[config.mk]
export PLATFORM = asap7
export DESIGN_NAME = shift_arb_ctrl
export DESIGN_NICKNAME = d
export VERILOG_FILES = /design/src/rtl/shift_arb_ctrl.sv
export SDC_FILE = /design/constraint.sdc
export NUM_CORES = 1
export LEC_CHECK = 0
export ABC_AREA = 0
export BUFFER_PORTS_ARGS = -buffer_cell BUFx4_ASAP7_75t_R
export CORE_MARGIN = 2
export CORE_UTILIZATION = 45
export CORNER = BC
export CTS_CLUSTER_SIZE = 30
export DETAILED_ROUTE_END_ITERATION = 8
export GPL_ROUTABILITY_DRIVEN = 0
export PLACE_DENSITY = 0.71
export SYNTH_ARGS = -nofsm -noshare
export SYNTH_HDL_FRONTEND = slang
export SYNTH_SLANG_ARGS = --single-unit
[constraint.sdc]
# times in ps, capacitances in fF
create_clock -name clk -period 360 [get_ports clk]
set_input_delay 36 -clock clk [delete_from_list [all_inputs] [get_ports clk]]
set_output_delay 36 -clock clk [all_outputs]
set_load 2 [all_outputs]
[src/rtl/shift_arb_ctrl.sv]
// Round-robin arbiter feeding an external 8-stage 4-bit shift line.
// Shadow valid/tag registers track the line so output strobes and sources are known.
module shift_arb_ctrl (
    input  logic       clk,
    input  logic       rst,
    input  logic       a_valid,
    input  logic [3:0] a_data,
    output logic       a_ready,
    input  logic       b_valid,
    input  logic [3:0] b_data,
    output logic       b_ready,
    input  logic       flush,
    output logic       shn,
    output logic [3:0] si,
    input  logic [3:0] so,
    output logic       out_valid,
    output logic [3:0] out_data,
    output logic       out_src,
    output logic       busy,
    output logic [7:0] cnt_a,
    output logic [7:0] cnt_b
);

    localparam int unsigned DEPTH = 8;
    localparam int unsigned DW    = 4;
    localparam int unsigned OCC_W = 4;

    typedef enum logic [1:0] {
        IDLE  = 2'd0,
        RUN   = 2'd1,
        DRAIN = 2'd2
    } state_t;

    state_t             state;
    state_t             state_nxt;
    logic [DEPTH-1:0]   v;
    logic [DEPTH-1:0]   t;
    logic [OCC_W-1:0]   occ;
    logic [OCC_W-1:0]   occ_nxt;
    logic               ptr_b;
    logic               grant_a;
    logic               grant_b;
    logic               accept;
    logic               shift;
    logic               blocked;
    logic [DW-1:0]      si_c;

    // State register
    always_ff @(posedge clk or posedge rst) begin
        if (rst) begin
            state <= IDLE;
        end else begin
            state <= state_nxt;
        end
    end

    // Arbitration, shift control and next state; flush in RUN takes precedence over requests
    always_comb begin
        state_nxt = state;
        grant_a   = 1'b0;
        grant_b   = 1'b0;
        accept    = 1'b0;
        shift     = 1'b0;
        si_c      = '0;
        occ_nxt   = occ;
        blocked   = rst || (state == DRAIN) || ((state == RUN) && flush);

        if (!blocked) begin
            if (a_valid && b_valid) begin
                grant_b = ptr_b;
                grant_a = !ptr_b;
            end else begin
                grant_a = a_valid;
                grant_b = b_valid;
            end
        end

        accept = grant_a || grant_b;
        shift  = !rst && (accept || (state == DRAIN));

        if (grant_b) begin
            si_c = b_data;
        end else if (grant_a) begin
            si_c = a_data;
        end

        if (shift) begin
            occ_nxt = occ + OCC_W'(accept) - OCC_W'(v[DEPTH-1]);
        end

        case (state)
            IDLE: begin
                if (accept) begin
                    state_nxt = RUN;
                end
            end
            RUN: begin
                if (flush) begin
                    state_nxt = DRAIN;
                end else if (occ_nxt == '0) begin
                    state_nxt = IDLE;
                end
            end
            DRAIN: begin
                if (occ_nxt == '0) begin
                    state_nxt = IDLE;
                end
            end
            default: state_nxt = IDLE;
        endcase
    end

    // Shadow line, occupancy, priority pointer and output strobe
    always_ff @(posedge clk or posedge rst) begin
        if (rst) begin
            v         <= '0;
            t         <= '0;
            occ       <= '0;
            ptr_b     <= 1'b0;
            out_valid <= 1'b0;
            busy      <= 1'b0;
        end else begin
            out_valid <= shift && v[DEPTH-2];
            busy      <= (state_nxt != IDLE);
            if (shift) begin
                v   <= {v[DEPTH-2:0], accept};
                t   <= {t[DEPTH-2:0], grant_b};
                occ <= occ_nxt;
            end
            if (accept) begin
                ptr_b <= grant_a;
            end
        end
    end

    // Saturating per-requester accept counters
    always_ff @(posedge clk or posedge rst) begin
        if (rst) begin
            cnt_a <= '0;
            cnt_b <= '0;
        end else begin
            if (grant_a && (cnt_a != '1)) begin
                cnt_a <= cnt_a + 8'd1;
            end
            if (grant_b && (cnt_b != '1)) begin
                cnt_b <= cnt_b + 8'd1;
            end
        end
    end

    assign a_ready  = grant_a;
    assign b_ready  = grant_b;
    assign shn      = shift;
    assign si       = si_c;
    assign out_src  = t[DEPTH-1];
    assign out_data = so;

endmodule

==> metrics.cfg <==
[routing]
viasPerCell = 6.11
detail_route.first_pass.iterations = 4
avgRoutedWirePerCell_um = 1.56
wl_m4_um = 79
dr.first_iter.drc_count = 87
dr_wl_m3_um = 251
vias = 2146
routed_wl_um = 548
drc_errors = 0
wl_m2_um = 201
ant_nets = 0

[yosys]
ys_types = 32
synthArstFlopShare = 1.00
ys_seq_area_frac = 0.495
synth_ff_type = DFFASRHQNx1
synth_adder_area_share = 0.00650
synth_area_leaders = DFFASRHQNx1, AND2x2, AOI21x1
synth-xor-area-share = 0.0510
syn-cell-area_um2 = 31.4
synth-compound-area-share = 0.166
yosysWarnings = 1
avgSynthCellArea_um2 = 0.148
yosysTopAreaCell = DFFASRHQNx1
ys_ff_latch = 41
synth_most_common_cell = DFFASRHQNx1
synth_comb_area_leader = simple AND/OR/NAND/NOR gates
synth_common_cells = DFFASRHQNx1, INVx1, AND2x2, OR3x1, AOI21x1
synthSimpleGateAreaFrac = 0.206
syn_inst = 213
yosys.area.top_type_share = 0.495

[worst_setup_path]
critPathLaunchType = flip-flop
arrival_ps = 378
crit_type = flip-flop to flip-flop
path_common_cell = OR3x1
crit_path_cell_trace = INVx2 -> OR3x1 -> AND3x1 -> NOR2x1 -> OAI21x1 -> FAx1 -> OR3x1 -> AO221x1 -> OA21x2 -> OR4x1 -> AO32x1
endpoint_kind = flip-flop
worstPathRequired_ps = 399
worst_path_largest_cell_delay_ps = 65
cpMaxStageDelayCell = DFFASRHQNx1
path_max_fanout = 9

[sta]
max_freq_mhz = 2950
finalSetupViolCount = 0
fin_skew_ps = 3.10
rsz0062_at_grt = false
relSlewSlack = 0.666
period_needed_ps = 339
setup_tns_ps = 0
drv_slew = 0
worst_slew_pin_slew_ps = 107
hold_viol = 0
fin_crit_sh = 0.942

[global_routing]
grt.m2_usage = 0.0941
grtUsagem3 = 0.0788
track_usage = 0.0445
grt_pass1_wl_um = 895
grt_use_m4 = 0.0350
grt.overflow.total = 0
grt_max_degree = 42
grt_pass1_vias = 1907
busiest_layer = M2

[power]
p_clk_frac = 0.107
ir_drop_mv = 4.09
fin_total_pwr_w = 0.000865
comb_power_share = 0.467
p_switching_w = 0.000321
power_leakage_nw = 19.7
p_per_area_nw_per_um2 = 22300
p_int_w = 0.000544
pwr-share-seq = 0.426
p_sw_frac = 0.371

[cts]
h-tree-depth = 2
cts_tree = done
clock_sinks = 41
postCtsSetupRepairBufs = 0
numCtsBuffers = 5
clock-root-buffer = BUFx2
post_cts_resized = 0
clk_latency_ps = 39
holdBufCountCts = 0
cts.path.max_buffers = 2
clk_pin_slew_ps = 27

[floorplanning]
ioPinCount = 47
die-area_um2 = 153
initial_core_util = 0.470
rows = 30
die_h_um = 12.4
core-area_um2 = 66.9
die_w_um = 12.4

[layout]
nNetsFinal = 308
drive_gt1_frac = 0.333
num_antenna_cells = 0
area_delta_synth_final_pct = 23.7
fill_cells = 369

[hold_path]
hp-class = input pin to flip-flop

[placement]
hpwl_um = 427
io_buffers = 38

[flow_run]
cap_violations = 0

[run_status]
status = completed

==> placed cells by master (no fill, tap or decap) <==
master / synthesis / routed
XOR2x2: 1 / 1
DFFASRHQNx1: 41 / 41
NOR2x1: 11 / 11
BUFx3: 1 / 2
AOI21x1: 13 / 13
XNOR2x2: 9 / 9
NOR3x1: 2 / 2
AO22x1: 4 / 4
NAND2x1: 5 / 5
AND2x2: 18 / 18
AO32x1: 1 / 1
OR2x2: 6 / 6
BUFx2: 8 / 6
INVx1: 32 / 31
OR3x1: 14 / 14
OA33x2: 1 / 1
OAI21x1: 6 / 6
AO31x2: 1 / 1
OR4x1: 8 / 8
AO21x1: 9 / 9
AO221x1: 1 / 1
FAx1: 1 / 1
OA21x2: 8 / 8
AND4x1: 1 / 1
INVx2: 1 / 2
AND3x1: 3 / 3
AND5x1: 1 / 1
TIEHIx1: 1 / 41
OR5x1: 1 / 1
INVx3: 1 / 2
BUFx4: 0 / 38
BUFx8: 0 / 1
OA211x2: 2 / 2
==> worst max-delay path, delay by kind of cell, from the launching register on <==
kind,cells,cell delay [ps]
compound gates,4,72
simple gates,5,126
flops,1,65
fa+ha+maj,1,54
buf+inv,1,19
==> sequential cells by signal, indices dropped and copies added (netlist names) <==
register / flops
v: 8
out_valid: 1
ptr_b: 1
cnt_b: 8
state: 2
t: 8
busy: 1
cnt_a: 8
occ: 4
==> power groups by stage <==
stage,Clock [W],Combinational (W),Sequential [W]
after floorplan,0,0.000322,0.000360
after global placement,0,0.000403,0.000374
after detailed placement,0,0.000406,0.000374
after CTS,0.0000941,0.000407,0.000368
after global routing,0.0000987,0.000423,0.000374
final,0.0000925,0.000404,0.000368
==> layer usage <==
layer  part of all wire  up-vias
M3                 0.46      116
M4                 0.14       23
M5                0.029        4
M6                    0        0
M2                 0.37     1196
M1                    -      807
M7                    0        -
==> final cells by class <==
class / instances / area [um2] / area share
Clock inverter: 1 / 0.0729 / 0.00188
Timing Repair Buffer: 40 / 4.05 / 0.104
Tap cell: 60 / 1.75 / 0.0450
Sequential cell: 41 / 15.5 / 0.400
Inverter: 34 / 1.55 / 0.0398
Multi-Input combinational cell: 127 / 13.5 / 0.347
Clock buffer: 7 / 0.612 / 0.0158
Tie cell: 41 / 1.79 / 0.0462
==> kinds of logic after synthesis <==
kind of cell	after synthesis
XOR/XNOR	10
other	1
AO/OA/AOI/OAI	46
buffers and inverters	44
adder cells (fa/ha/maj)	1
flip-flops	41
AND/OR/NAND/NOR	70
==> through the flow <==
stage,std cells,setup slack [ps],hold slack [ps],utilization,cell area (um2)
after detailed placement,343,26.9,38.4,0.570,38.2
final,351,21.0,25.9,0.581,38.9
after global routing,351,14.1,24.2,0.581,38.9
after CTS,351,25.3,24.5,0.581,38.9
after floorplan,253,27.2,36.7,-,33.2
after global placement,343,33.2,38.2,0.570,38.2
==> final timing paths <==
| path | from | cells after the start | slack [ps] | to |
|---|---|---|---|---|
| worst min-delay path | flush | 3 | 26 | state[0] |
| worst min register to register | t[0] | 1 | 39 | t[0] |
| worst max-delay path | state[1] | 11 | 21 | state[0] |
| max in group asynchronous | rst | 3 | 304 | cnt_b[5] |
| min in group asynchronous | rst | 3 | 29 | state[0] |
| worst max register to register | state[1] | 11 | 21 | state[0] |
(Power assumes the default switching activity.)
